`src/rtl/instr_encoder_loader.sv`:
```
// Encodes RV32I instruction requests and writes them to instruction memory from BASE_ADDR upward; 1-cycle latency, 1 word/cycle.
// req_ready is low outside LOAD, during start, and once IMEM_DEPTH words are pending.
module instr_encoder_loader #(
    parameter int              XLEN       = 32,
    parameter int              IMEM_DEPTH = 64,
    parameter logic [XLEN-1:0] RESET_PC   = '0,
    parameter logic [XLEN-1:0] BASE_ADDR  = RESET_PC
) (
    input  logic                        clk,
    input  logic                        reset,
    input  logic                        start,
    input  logic                        finish,
    input  logic                        req_valid,
    output logic                        req_ready,
    input  logic [2:0]                  req_kind,
    input  logic [2:0]                  req_alu,
    input  logic [4:0]                  req_rd,
    input  logic [4:0]                  req_rs1,
    input  logic [4:0]                  req_rs2,
    input  logic [31:0]                 req_imm,
    output logic                        imem_we,
    output logic [XLEN-1:0]             imem_addr,
    output logic [31:0]                 imem_wdata,
    output logic                        busy,
    output logic                        done,
    output logic                        err,
    output logic [1:0]                  err_code,
    output logic [$clog2(IMEM_DEPTH):0] count
);

    localparam int CW = $clog2(IMEM_DEPTH) + 1;
    localparam logic [CW-1:0] DEPTH_CW = CW'(IMEM_DEPTH);

    localparam logic [2:0] S_IDLE  = 3'd0;
    localparam logic [2:0] S_LOAD  = 3'd1;
    localparam logic [2:0] S_FLUSH = 3'd2;
    localparam logic [2:0] S_DONE  = 3'd3;
    localparam logic [2:0] S_ERR   = 3'd4;

    localparam logic [2:0] K_R    = 3'd0;
    localparam logic [2:0] K_I    = 3'd1;
    localparam logic [2:0] K_LW   = 3'd2;
    localparam logic [2:0] K_SW   = 3'd3;
    localparam logic [2:0] K_BEQ  = 3'd4;
    localparam logic [2:0] K_JAL  = 3'd5;
    localparam logic [2:0] K_NOP  = 3'd6;

    localparam logic [2:0] ALU_ADD = 3'd0;
    localparam logic [2:0] ALU_SUB = 3'd1;
    localparam logic [2:0] ALU_AND = 3'd2;
    localparam logic [2:0] ALU_OR  = 3'd3;
    localparam logic [2:0] ALU_SLT = 3'd5;

    localparam logic [6:0] OP_R   = 7'h33;
    localparam logic [6:0] OP_I   = 7'h13;
    localparam logic [6:0] OP_LW  = 7'h03;
    localparam logic [6:0] OP_SW  = 7'h23;
    localparam logic [6:0] OP_BR  = 7'h63;
    localparam logic [6:0] OP_JAL = 7'h6F;

    localparam logic [2:0]  F3_WORD  = 3'b010;
    localparam logic [2:0]  F3_BEQ   = 3'b000;
    localparam logic [31:0] NOP_WORD = 32'h0000_0013;

    typedef struct packed {
        logic [XLEN-1:0] addr;
        logic [31:0]     dat;
    } wr_t;

    logic [2:0]    state;
    logic [CW-1:0] wr_ptr;
    logic [CW-1:0] wr_cnt;
    logic          wr_vld;
    wr_t           wr_q;
    logic          err_q;
    logic [1:0]    err_code_q;

    logic          full;
    logic          fire;
    logic          chk;
    logic          wr_en;
    logic          new_err;
    logic [1:0]    chk_code;
    logic [2:0]    alu_f3;
    logic          alu_legal;
    logic          kind_bad;
    logic          imm_bad;
    logic [31:0]   enc;
    logic          imm12_ok;
    logic          beq_ok;
    logic          jal_ok;

    assign full      = (wr_ptr == DEPTH_CW);
    assign req_ready = (state == S_LOAD) && !start && !full;
    assign fire      = req_valid && req_ready;
    // Requests are screened whenever offered in LOAD, even when full, so overflow can be flagged.
    assign chk       = req_valid && (state == S_LOAD) && !start;

    // Range checks as sign-extension tests on the upper immediate bits.
    assign imm12_ok = (req_imm[31:11] == '0) || (req_imm[31:11] == '1);
    assign beq_ok   = ((req_imm[31:12] == '0) || (req_imm[31:12] == '1)) && !req_imm[0];
    assign jal_ok   = ((req_imm[31:20] == '0) || (req_imm[31:20] == '1)) && !req_imm[0];

    always_comb begin
        alu_f3    = 3'b000;
        alu_legal = 1'b1;
        case (req_alu)
            ALU_ADD, ALU_SUB: alu_f3 = 3'b000;
            ALU_AND:          alu_f3 = 3'b111;
            ALU_OR:           alu_f3 = 3'b110;
            ALU_SLT:          alu_f3 = 3'b010;
            default:          alu_legal = 1'b0;
        endcase
    end

    always_comb begin
        enc      = '0;
        kind_bad = 1'b0;
        imm_bad  = 1'b0;
        case (req_kind)
            K_R: begin
                kind_bad = !alu_legal;
                enc = {(req_alu == ALU_SUB) ? 7'h20 : 7'h00, req_rs2, req_rs1, alu_f3, req_rd, OP_R};
            end
            K_I: begin
                kind_bad = !alu_legal || (req_alu == ALU_SUB);
                imm_bad  = !imm12_ok;
                enc = {req_imm[11:0], req_rs1, alu_f3, req_rd, OP_I};
            end
            K_LW: begin
                imm_bad = !imm12_ok;
                enc = {req_imm[11:0], req_rs1, F3_WORD, req_rd, OP_LW};
            end
            K_SW: begin
                imm_bad = !imm12_ok;
                enc = {req_imm[11:5], req_rs2, req_rs1, F3_WORD, req_imm[4:0], OP_SW};
            end
            K_BEQ: begin
                imm_bad = !beq_ok;
                enc = {req_imm[12], req_imm[10:5], req_rs2, req_rs1, F3_BEQ,
                       req_imm[4:1], req_imm[11], OP_BR};
            end
            K_JAL: begin
                imm_bad = !jal_ok;
                enc = {req_imm[20], req_imm[10:1], req_imm[11], req_imm[19:12], req_rd, OP_JAL};
            end
            K_NOP:   enc = NOP_WORD;
            default: kind_bad = 1'b1;
        endcase
    end

    always_comb begin
        chk_code = 2'd0;
        if (kind_bad)     chk_code = 2'd1;
        else if (imm_bad) chk_code = 2'd2;
        else if (full)    chk_code = 2'd3;
    end

    assign new_err = chk && (chk_code != 2'd0);
    assign wr_en   = fire && !kind_bad && !imm_bad;

    always_ff @(posedge clk) begin
        if (reset) begin
            state      <= S_IDLE;
            wr_ptr     <= '0;
            wr_cnt     <= '0;
            wr_vld     <= 1'b0;
            wr_q       <= '{addr: BASE_ADDR, dat: 32'h0};
            err_q      <= 1'b0;
            err_code_q <= 2'd0;
        end else begin
            wr_vld <= wr_en;
            if (wr_en) begin
                wr_q.addr <= BASE_ADDR + (XLEN'(wr_ptr) << 2);
                wr_q.dat  <= enc;
            end
            if (start) begin
                // A write already registered still goes out this cycle, but belongs to the old session.
                state      <= S_LOAD;
                wr_ptr     <= '0;
                wr_cnt     <= '0;
                err_q      <= 1'b0;
                err_code_q <= 2'd0;
            end else begin
                if (wr_vld) wr_cnt <= wr_cnt + CW'(1);
                if (wr_en)  wr_ptr <= wr_ptr + CW'(1);
                if (new_err) begin
                    state      <= S_ERR;
                    err_q      <= 1'b1;
                    err_code_q <= chk_code;
                end else begin
                    case (state)
                        S_IDLE:  state <= S_IDLE;
                        S_LOAD:  if (finish) state <= S_FLUSH;
                        S_FLUSH: state <= S_DONE;
                        S_DONE:  state <= S_DONE;
                        S_ERR:   state <= S_ERR;
                        default: state <= S_IDLE;
                    endcase
                end
            end
        end
    end

    assign imem_we    = wr_vld;
    assign imem_addr  = wr_q.addr;
    assign imem_wdata = wr_q.dat;
    assign busy       = (state == S_LOAD) || (state == S_FLUSH);
    assign done       = (state == S_DONE);
    assign err        = err_q;
    assign err_code   = err_code_q;
    assign count      = wr_cnt;

endmodule
```
`config.mk`:
```
export PLATFORM = asap7
export DESIGN_NAME = instr_encoder_loader
export DESIGN_NICKNAME = d
export VERILOG_FILES = /design/src/rtl/instr_encoder_loader.sv
export SDC_FILE = /design/constraint.sdc
export NUM_CORES = 1
export LEC_CHECK = 0
export BUFFER_PORTS_ARGS = -buffer_cell BUFx2_ASAP7_75t_R
export CELL_PAD_IN_SITES_DETAIL_PLACEMENT = 1
export CELL_PAD_IN_SITES_GLOBAL_PLACEMENT = 2
export CORE_MARGIN = 1.5
export CORE_UTILIZATION = 34
export CORNER = TC
export DETAILED_ROUTE_END_ITERATION = 12
export GPL_TIMING_DRIVEN = 0
export PLACE_DENSITY = 0.84
export RECOVER_POWER = 100
export SLEW_MARGIN = 10
export SYNTH_ARGS = -nofsm -noshare
export SYNTH_HDL_FRONTEND = slang
export SYNTH_SLANG_ARGS = --single-unit
```
`constraint.sdc`:
```
# times in ps, capacitances in fF
create_clock -name clk -period 790 [get_ports clk]
set_input_delay 79 -clock clk [delete_from_list [all_inputs] [get_ports clk]]
set_output_delay 79 -clock clk [all_outputs]
set_load 1 [all_outputs]
```
==> out/qor.txt, run 1 <==
Slowest stage delay, CP -> 78 ps
Diodes inserted -> 0
CTS root buf -> BUFx4
Fin. max-slew vios -> 0
Post-CTS Hold Buffers -> 0
Crit path max-delay family -> simple AND/OR/NAND/NOR gates
DRC Markers -> 0
Die ar. -> 245 µm²
F_max -> 2750 MHz
Vias in the first global route -> 4,655
Synthesized cell area -> 54.4 µm²
Primary FF master, synth -> DFFHQNx1
Die X -> 15.7 µm
Cell taking the most area after synthesis -> DFFHQNx1
Setup CP Type -> register to primary output
Pwr dens -> 3630 nW/µm²
Yosys cell types -> 37
Most frequent cells after synthesis -> 80 x INVx1, 58 x DFFHQNx1, 48 x BUFx2, 32 x AO21x1
Mean routed wirelength per cell -> 2.11 µm
Setup WS post-layout -> 427 ps
Setup_tns -> 0 ps
Share of Yosys cell area claimed by the top area cell type -> 0.311
GRT overflow -> 0
Mapped Cells -> 474
Clock Latency Late Sink -> 64 ps
CTS sink cnt -> 58
Min-Delay Path Class -> input port to register
Resize count post-CTS -> 0
# port buffers -> 108
Hold_ws -> 41.0 ps
Largest fanout on the critical path -> 7
R2R depth -> 7
Die height -> 15.7 µm
Largest net degree at the start of global routing -> 13
Rows -> 46
Syn_area_per_cell -> 0.115 µm²
Least-Margin Pin Slew -> 105 ps
Reg-to-reg critical path endpoint -> imem_wdata[20]$_SDFFE_PP0P_
Crit end category -> primary output
Most numerous cell in the Yosys netlist -> INVx1
CP max stage cell -> DFFHQNx1
First-pass GRT wire length -> 2340 µm
Final min period -> 363 ps
RePlAce Congestion -> 0.538
Place WS -> 404 ps
Final total power -> 0.250 mW
Status -> completed
Core ar. -> 157 µm²
Initial core utilization -> 0.347
Hold path startpoint -> req_imm[9]
Post-synth ARST share -> 0
Post-Route Skew -> 3.42 ps
Clock Pin Slew Worst Setup and Hold Paths -> 25 ps
Routed wire length -> 1510 µm
# IOs -> 136
Detailed Routing Iterations Pass 1 -> 4
Worst R2R Start -> state[2]$_SDFFE_PP0P_
Fin. Hold Viols -> 0
Crit path cell chain -> AND3x1, AND5x1, OR3x1, INVx1, BUFx2
Relative slew slack -> 0.671
Fin util -> 0.440
Post CTS Setup Buffer Count -> 0
Crit path buffers/inverters -> 2
Worst EP arrival -> 284 ps
Layout cell share with drive strength beyond 1 -> 0.441
RSZ-0062 raised after global routing -> false
Area contributors post-synth -> DFFHQNx1 31%, BUFx2 6.4%, INVx1 6.4%, OA21x2 5.6%, AO21x1 5.1%
CTS H-tree lvls -> 3
Seq/Total Area, Yosys -> 0.311
Fill count -> 1,110
Maximum VDD drop -> 0.00112 V
All-Layer GR Usage -> 0.0749
Vias after detailed routing -> 4,659
DRT antenna net count -> 0
Ys Warns -> 1
Final period util -> 0.460
Critical path required time -> 711 ps
Nets -> 675
Synthesis-to-finish area growth -> 27.0%
Setup violators final -> 0
Initial DRC Count -> 77
CTS Buffer Depth -> 2
Hold EP -> imem_wdata[29]$_SDFFE_PP0P_
Hold path depth -> 4
Max cap viols -> 0
Reg2Reg Setup Slack -> 438 ps
Vias/cell -> 6.53
#FFs+latches synth -> 58
Critical path startpoint category -> register
Post-detail-place hpwl -> 1250 µm
Clock buffer count from CTS -> 9
Leakage power -> 65.9 nW
CTS tree -> done
[per-layer routing]
metal	wire [µm]	up-vias	global-route usage	part of all wire
M6	0	0	0	0
M5	62	0	0.0277	0.041
M3	686	275	0.145	0.45
M1	-	1883	-	-
M4	168	72	0.0412	0.11
M2	592	2429	0.152	0.39
M7	0	-	0	0
[worst max path at each step]
stage                                start                           to  cells past startpoint
detailed placement             req_imm[20]  imem_wdata[26]$_SDFFE_PP0P_                      8
finish              wr_ptr[2]$_SDFFE_PP0P_                    req_ready                      5
floorplan                      req_imm[20]  imem_wdata[25]$_SDFFE_PP0P_                      7
global placement               req_imm[20]  imem_wdata[26]$_SDFFE_PP0P_                      8
global route        wr_ptr[2]$_SDFFE_PP0P_                    req_ready                      5
CTS                 wr_ptr[2]$_SDFFE_PP0P_                    req_ready                      5
[registers in the layout, summed over array words and instances, names as in the netlist]
register,cells
err_code,2
state,3
imem_addr,7
count,7
wr_ptr,7
imem_wdata,30
err,1
imem_we,1
[power breakdown]
group | leakage (nW) | internal (mW) | switching [mW]
logic | 48.3 | 0.0184 | 0.0190
registers | 12.7 | 0.0884 | 0.000791
clock network | 4.94 | 0.0848 | 0.0390
[cells by family (layout without fill, tap and decap cells)]
kind of cell | after synthesis | count (layout) | synth area share
buffers and inverters | 136 | 260 | 0.143
and+or+nand+nor | 140 | 140 | 0.241
xor gates and xnor gates | 4 | 4 | 0.0118
other | 1 | 25 | 0.000804
DFF | 58 | 58 | 0.311
AOI/OAI and AO/OA | 135 | 135 | 0.292
[tightest hold or removal path, delay by kind of cell]
| family | cells | cell delay, ps |
|---|---|---|
| AO/OA/AOI/OAI | 1 | 7 |
| buffers and inverters | 2 | 21 |
| AND/OR/NAND/NOR | 1 | 15 |
[area by class of cell]
cell class | instances | area (µm²) | area share
tie cells | 25 | 1.09 | 0.0158
inverters | 81 | 3.56 | 0.0515
well taps | 92 | 2.68 | 0.0388
repair buffers | 108 | 7.87 | 0.114
plain buffers | 55 | 4.10 | 0.0593
flip-flops and latches | 58 | 16.9 | 0.245
clock inverters | 2 | 0.219 | 0.00317
clock buffers | 14 | 3.11 | 0.0450
multi-input cells | 279 | 29.5 | 0.428
[cell usage in the layout, fill, tap and decap left out, types with 2 or more instances in the layout]
master,netlist,routed
BUFx2,48,161
INVx1,80,80
DFFHQNx1,58,58
AO21x1,32,32
AND3x1,30,30
OA21x2,30,30
OR3x1,25,25
TIELOx1,1,25
AO22x1,21,21
AND2x2,20,20
OA211x2,19,19
OR2x2,13,13
OR4x1,12,12
AND4x1,11,11
NOR2x1,9,9
NAND2x1,9,9
BUFx4,0,9
AOI211x1,7,7
OAI21x1,6,6
AO32x1,5,5
AOI22x1,5,5
BUFx24,0,5
AND5x1,3,3
OA31x2,3,3
XOR2x2,2,2
OR4x2,2,2
NOR3x1,1,2
AO221x1,2,2
OR5x1,2,2
AOI221x1,2,2
AOI21x1,2,2
XNOR2x2,2,2
[through the flow]
stage / instances / instance area, µm²
after global placement: 698 / 66.0
after detailed placement: 698 / 66.0
after global routing: 714 / 69.1
after CTS: 714 / 69.3
final: 714 / 69.1
after floorplan: 498 / 55.5
No activity file was read; power rests on OpenSTA's default activity.
==> run 2: changes to the inputs <==
- ABC_AREA: default -> 1
- CORE_UTILIZATION: 34 -> 28
- PLACE_DENSITY: 0.84 -> 0.74
- clock period: 790 -> 300 ps (I/O delays scaled with it)
==> out/qor.txt, run 2 <==
CP max stage cell -> DFFHQNx1
Leakage power -> 66.2 nW
F_max -> 3420 MHz
Die height -> 16.7 µm
DRT antenna net count -> 0
# IOs -> 136
Least-Margin Pin Slew -> 126 ps
Slowest stage delay, CP -> 56 ps
Post-synth ARST share -> 0
Routed wl M4 -> 169 µm
FF/Latch Area -> 16.9 µm²
Fin. Hold Viols -> 0
Share of Yosys cell area claimed by the top area cell type -> 0.320
Crit path buffers/inverters -> 2
Seq/Total Area, Yosys -> 0.320
Largest net degree at the start of global routing -> 12
CTS tree -> done
Finished Cell Area -> 68.2 µm²
GRT overflow -> 0
Syn_area_per_cell -> 0.113 µm²
Crit path cell chain -> AND2x2, AND3x1, NAND2x1, INVx2, OR3x1, NOR2x2, NAND2x1, BUFx6f, AO21x2, NOR2x2
CTS root buf -> BUFx4
Setup violators final -> 0
Core ar. -> 185 µm²
Synthesis-to-finish area growth -> 29.1%
Non-filler cells, final -> 726
CTS H-tree lvls -> 3
Critical path startpoint category -> register
Clock buffer count from CTS -> 9
Diodes inserted -> 0
Clock Latency Late Sink -> 63 ps
Crit path max-delay family -> simple AND/OR/NAND/NOR gates
Fin util -> 0.368
Most common cell after layout, fill and taps aside -> BUFx2
Largest fanout on the critical path -> 10
Most frequent cells after synthesis -> 80 x INVx1, 74 x NOR2x1, 58 x DFFHQNx1, 52 x NAND2x1
Max cap viols -> 0
Hold EP -> imem_we$_SDFF_PP0_
Routed wire length -> 1360 µm
Placed Cells -> 699
M3 WL -> 604 µm
Vias/cell -> 5.65
Place WS -> -32.4 ps
Clock Pin Slew Worst Setup and Hold Paths -> 22 ps
Synthesized cell area -> 52.8 µm²
Initial DRC Count -> 51
Wl on M2 -> 524 µm
Setup CP Type -> register to register
Ys Warns -> 1
Post-Route Skew -> 3.71 ps
Critical path required time -> 351 ps
Status -> completed
Crit end category -> register
DRC Markers -> 0
Nets -> 679
Initial core utilization -> 0.285
All-Layer GR Usage -> 0.0598
Die X -> 16.7 µm
R2R depth -> 10
Layout cell share with drive strength beyond 1 -> 0.366
Mapped Cells -> 468
Most frequent cells in the layout -> 139 x BUFx2, 78 x INVx1, 73 x NOR2x1
CTS sink cnt -> 58
Hold path startpoint -> reset
Setup WS post-layout -> 7.97 ps
Min-Delay Path Class -> input port to register
Post-detail-place hpwl -> 1150 µm
Worst R2R Start -> wr_ptr[1]$_SDFFE_PP0P_
# port buffers -> 107
Placed Area -> 64.6 µm²
Final min period -> 292 ps
Most numerous cell in the Yosys netlist -> INVx1
Primary FF master, synth -> DFFHQNx1
Relative slew slack -> 0.606
Multi-input gate area -> 28.4 µm²
CTS Buffer Depth -> 2
Cell taking the most area after synthesis -> DFFHQNx1
Final period util -> 0.973
Rows -> 50
Hold path depth -> 3
Pwr dens -> 8390 nW/µm²
Final total power -> 0.572 mW
RePlAce Congestion -> 0.553
Reg2Reg Setup Slack -> 8 ps
Area contributors post-synth -> DFFHQNx1 32%, NOR2x1 12%, NAND2x1 8.6%, INVx1 6.6%, AOI21x1 5.3%
Fin. max-slew vios -> 0
Reg-to-reg critical path endpoint -> imem_wdata[6]$_SDFFE_PP0P_
#FFs+latches synth -> 58
Vias in the first global route -> 4,196
Detailed Routing Iterations Pass 1 -> 4
Die ar. -> 280 µm²
Yosys cell types -> 29
Mean routed wirelength per cell -> 1.87 µm
Maximum VDD drop -> 0.00302 V
Max reg flops -> 30
First-pass GRT wire length -> 2110 µm
Vias after detailed routing -> 4,104
Worst EP arrival -> 343 ps
Fill count -> 1,212
-- run 2: changes by cell type in the layout (fill, tap and decap cells not counted), moves of 19 or more --
cell / before / now
OR3x1: 25 / 5
AOI21x1: 2 / 24
BUFx2: 161 / 139
NAND2x1: 9 / 52
NOR2x1: 9 / 73
OA211x2: 19 / 0
OA21x2: 30 / 9
-- run 2: timing repair --
item                       CTS  global route
gates resized for setup      2             2
hold endpoints to repair     4             0
hold buffers                 1             0
pin swaps                    2             5
setup endpoints to repair   44            25
cloned                       1             0
setup buffers                4             5
-- run 2: cell type report --
cell class                 instances  share of cell area
multi-input combinational        285               0.417
sequential                        58               0.248
timing repair buffer             117               0.128
buffer                            42              0.0567
inverter                          83              0.0552
tap                              100              0.0428
clock buffer                      13              0.0323
tie                               25              0.0160
clock inverter                     3             0.00364
-- run 2: power breakdown --
| group | internal, mW | total [mW] | switching (mW) |
|---|---|---|---|
| Combinational | 0.0403 | 0.0894 | 0.0490 |
| Sequential | 0.234 | 0.236 | 0.00239 |
| Clock | 0.152 | 0.247 | 0.0945 |
| Total | 0.426 | 0.572 | 0.146 |
-- run 2: worst max-delay path by stage --
stage,start,to,slack (ps),depth (start not counted)
finish,wr_ptr[1]$_SDFFE_PP0P_,imem_wdata[6]$_SDFFE_PP0P_,8,10
global route,wr_ptr[1]$_SDFFE_PP0P_,imem_wdata[6]$_SDFFE_PP0P_,-0.1,10
CTS,wr_ptr[1]$_SDFFE_PP0P_,req_ready,5,7
detailed placement,req_imm[20],imem_wdata[7]$_SDFFE_PP0P_,-32,14
global placement,req_imm[20],imem_wdata[8]$_SDFFE_PP0P_,-30,14
floorplan,wr_ptr[0]$_SDFFE_PP0P_,imem_wdata[6]$_SDFFE_PP0P_,-3,10
-- run 2: per-layer routing --
layer,GRT usage,vias up,part of all wire
M6,0,0,0
M5,0.0212,0,0.043
M1,-,1725,-
M7,0,-,0
M4,0.0411,75,0.12
M3,0.112,198,0.45
M2,0.120,2106,0.39
-- run 2: cell families after synthesis --
kind of cell / synth area share
AO/OA/AOI/OAI: 0.201
flip-flops: 0.320
buffers and inverters: 0.144
AND/OR/NAND/NOR: 0.319
XOR/XNOR: 0.0152
other: 0.000829
-- run 2: stage by stage --
step | TNS, ps | hold slack [ps]
after floorplan | -5.63 | 51.5
after global placement | -1114 | 53.2
after detailed placement | -1195 | 53.7
after CTS | 0 | 2.09
after global routing | -0.108 | 0.249
final | 0 | 3.82
-- run 2: worst register-to-register path, delay by kind of cell (launching register included) --
family,cells,stage delay [ps]
flip-flops,1,56
AND/OR/NAND/NOR,7,150
buffers and inverters,2,43
AO/OA/AOI/OAI,1,31
==> run 3: changes to the inputs <==
- CORE_UTILIZATION: 28 -> 31
- PLACE_DENSITY: 0.74 -> 0.78
- clock period: 300 -> 270 ps (I/O delays scaled with it)
==> out/qor.txt, run 3 (same netlist as run 2, synthesis figures left out) <==
Status -> finished, violations left
Failing checks -> negative setup slack
Critical path startpoint category -> register
Initial core utilization -> 0.320
Vias in the first global route -> 4,269
Final period util -> 1.08
Synthesis-to-finish area growth -> 32.8%
Vias after detailed routing -> 4,199
Final total power -> 0.566 mW
Hold EP -> imem_wdata[5]$_SDFFE_PP0P_
Post-detail-place hpwl -> 1120 µm
Fin. Hold Viols -> 0
Most common cell after layout, fill and taps aside -> BUFx2
Hold path depth -> 4
Initial DRC Count -> 58
DRC Markers -> 0
Vias/cell -> 5.73
Nets -> 693
CTS tree -> done
Leakage power -> 71.0 nW
Rows -> 47
Fill count -> 1,151
Placed Cells -> 693
# IOs -> 136
CTS Buffer Depth -> 2
Pwr dens -> 8080 nW/µm²
Crit path buffers/inverters -> 4
First-pass GRT wire length -> 2170 µm
GRT overflow -> 0
RSZ-0062 raised after global routing -> true
Crit path cell chain -> AND2x2, AND3x1, NAND2x1, INVx2, OR3x1, NOR2x1, NAND2x2, BUFx6f, INVx6, BUFx6f, NAND2x1, AOI21x1
RePlAce Congestion -> 0.542
Crit path max-delay family -> simple AND/OR/NAND/NOR gates
CTS root buf -> BUFx4
Max cap viols -> 0
Reg2Reg Setup Slack -> -22 ps
Final min period -> 292 ps
Layout cell share with drive strength beyond 1 -> 0.413
Min-Delay Path Class -> input port to register
Diodes inserted -> 0
Detailed Routing Iterations Pass 1 -> 4
CP max stage cell -> DFFHQNx1
Maximum VDD drop -> 0.00216 V
DRT antenna net count -> 0
Clock buffer count from CTS -> 9
Clock Latency Late Sink -> 61 ps
Most frequent cells in the layout -> 142 x BUFx2, 74 x INVx1, 64 x NOR2x1
Multi-input gate area -> 29.5 µm²
Reg-to-reg critical path endpoint -> imem_wdata[27]$_SDFFE_PP0P_
Relative slew slack -> 0.635
# port buffers -> 107
Mean routed wirelength per cell -> 1.87 µm
Worst R2R Start -> wr_ptr[1]$_SDFFE_PP0P_
Max reg flops -> 30
R2R depth -> 12
Hold path startpoint -> req_kind[1]
Setup WS post-layout -> -21.6 ps
Least-Margin Pin Slew -> 117 ps
Die height -> 16.1 µm
Non-filler cells, final -> 733
All-Layer GR Usage -> 0.0663
CTS sink cnt -> 58
Largest fanout on the critical path -> 6
CTS H-tree lvls -> 3
Clock Pin Slew Worst Setup and Hold Paths -> 20 ps
Core ar. -> 165 µm²
Hold_ws -> 2.54 ps
F_max -> 3430 MHz
Slowest stage delay, CP -> 55 ps
Setup CP Type -> register to register
Fin. max-slew vios -> 0
FF/Latch Area -> 16.9 µm²
Crit end category -> register
Post-Route Skew -> 3.47 ps
Setup violators final -> 45
Die ar. -> 258 µm²
Worst EP arrival -> 339 ps
Critical path required time -> 318 ps
Die X -> 16.1 µm
Routed wire length -> 1370 µm
Largest net degree at the start of global routing -> 11
## run 3: worst max path at each step
stage                           startpoint                     endpoint  slack (ps)  cells after the start
CTS                 wr_ptr[1]$_SDFFE_PP0P_   imem_wdata[6]$_SDFFE_PP0P_         -21                     10
detailed placement             req_imm[20]  imem_wdata[19]$_SDFFE_PP0P_         -64                     14
floorplan           wr_ptr[0]$_SDFFE_PP0P_   imem_wdata[6]$_SDFFE_PP0P_         -33                     10
global placement               req_imm[23]  imem_wdata[19]$_SDFFE_PP0P_         -62                     14
global route        wr_ptr[1]$_SDFFE_PP0P_   imem_wdata[5]$_SDFFE_PP0P_         -33                     12
finish              wr_ptr[1]$_SDFFE_PP0P_  imem_wdata[27]$_SDFFE_PP0P_         -22                     12
## run 3: area by class of cell
class | instances | area share
Multi-Input combinational cell | 285 | 0.421
Sequential cell | 58 | 0.241
Timing Repair Buffer | 131 | 0.147
Buffer | 42 | 0.0584
Inverter | 83 | 0.0545
Tap cell | 94 | 0.0391
Clock buffer | 14 | 0.0227
Tie cell | 25 | 0.0156
Clock inverter | 1 | 0.00104
## run 3: through the flow
step	setup WS [ps]	area (µm²)	util	setup TNS, ps
2_1_floorplan	-32.6	54.9	-	-1218
3_3_place_gp	-62.0	65.4	0.396	-2334
3_5_place_dp	-64.1	65.4	0.396	-2501
4_1_cts	-21.4	69.8	0.422	-691
5_1_grt	-33.1	70.1	0.425	-1253
6_report	-21.6	70.1	0.425	-688
## run 3: timing repair
action | 4_1_cts | 5_1_grt
pin swaps | 7 | 6
hold buffers | 1 | 1
cloned | 5 | 0
setup endpoints to repair | 47 | 50
setup buffers | 15 | 3
endpoints found under the hold margin | 4 | 1
gates resized for setup | 18 | 3
## run 3: worst reg2reg max path, stage by stage, from the launching register on
cell and delay [ps]:
DFFHQNx1 55, AND2x2 26, AND3x1 17, NAND2x1 15, INVx2 10, OR3x1 33, NOR2x1 24, NAND2x2 14
BUFx6f 24, INVx6 15, BUFx6f 21, NAND2x1 12, AOI21x1 12
## run 3: where the power goes
part | switching [mW] | internal [mW]
clock | 0.0924 | 0.106
sequential | 0.00248 | 0.260
combinational | 0.0571 | 0.0486
## run 3: metal layers
metal	global-route usage	wire, µm	up-vias	share of wire
M1	-	-	1752	-
M2	0.136	532	2124	0.39
M3	0.121	602	241	0.44
M4	0.0452	166	82	0.12
M5	0.0235	68	0	0.050
M6	0	0	0	0
M7	0	0	-	0
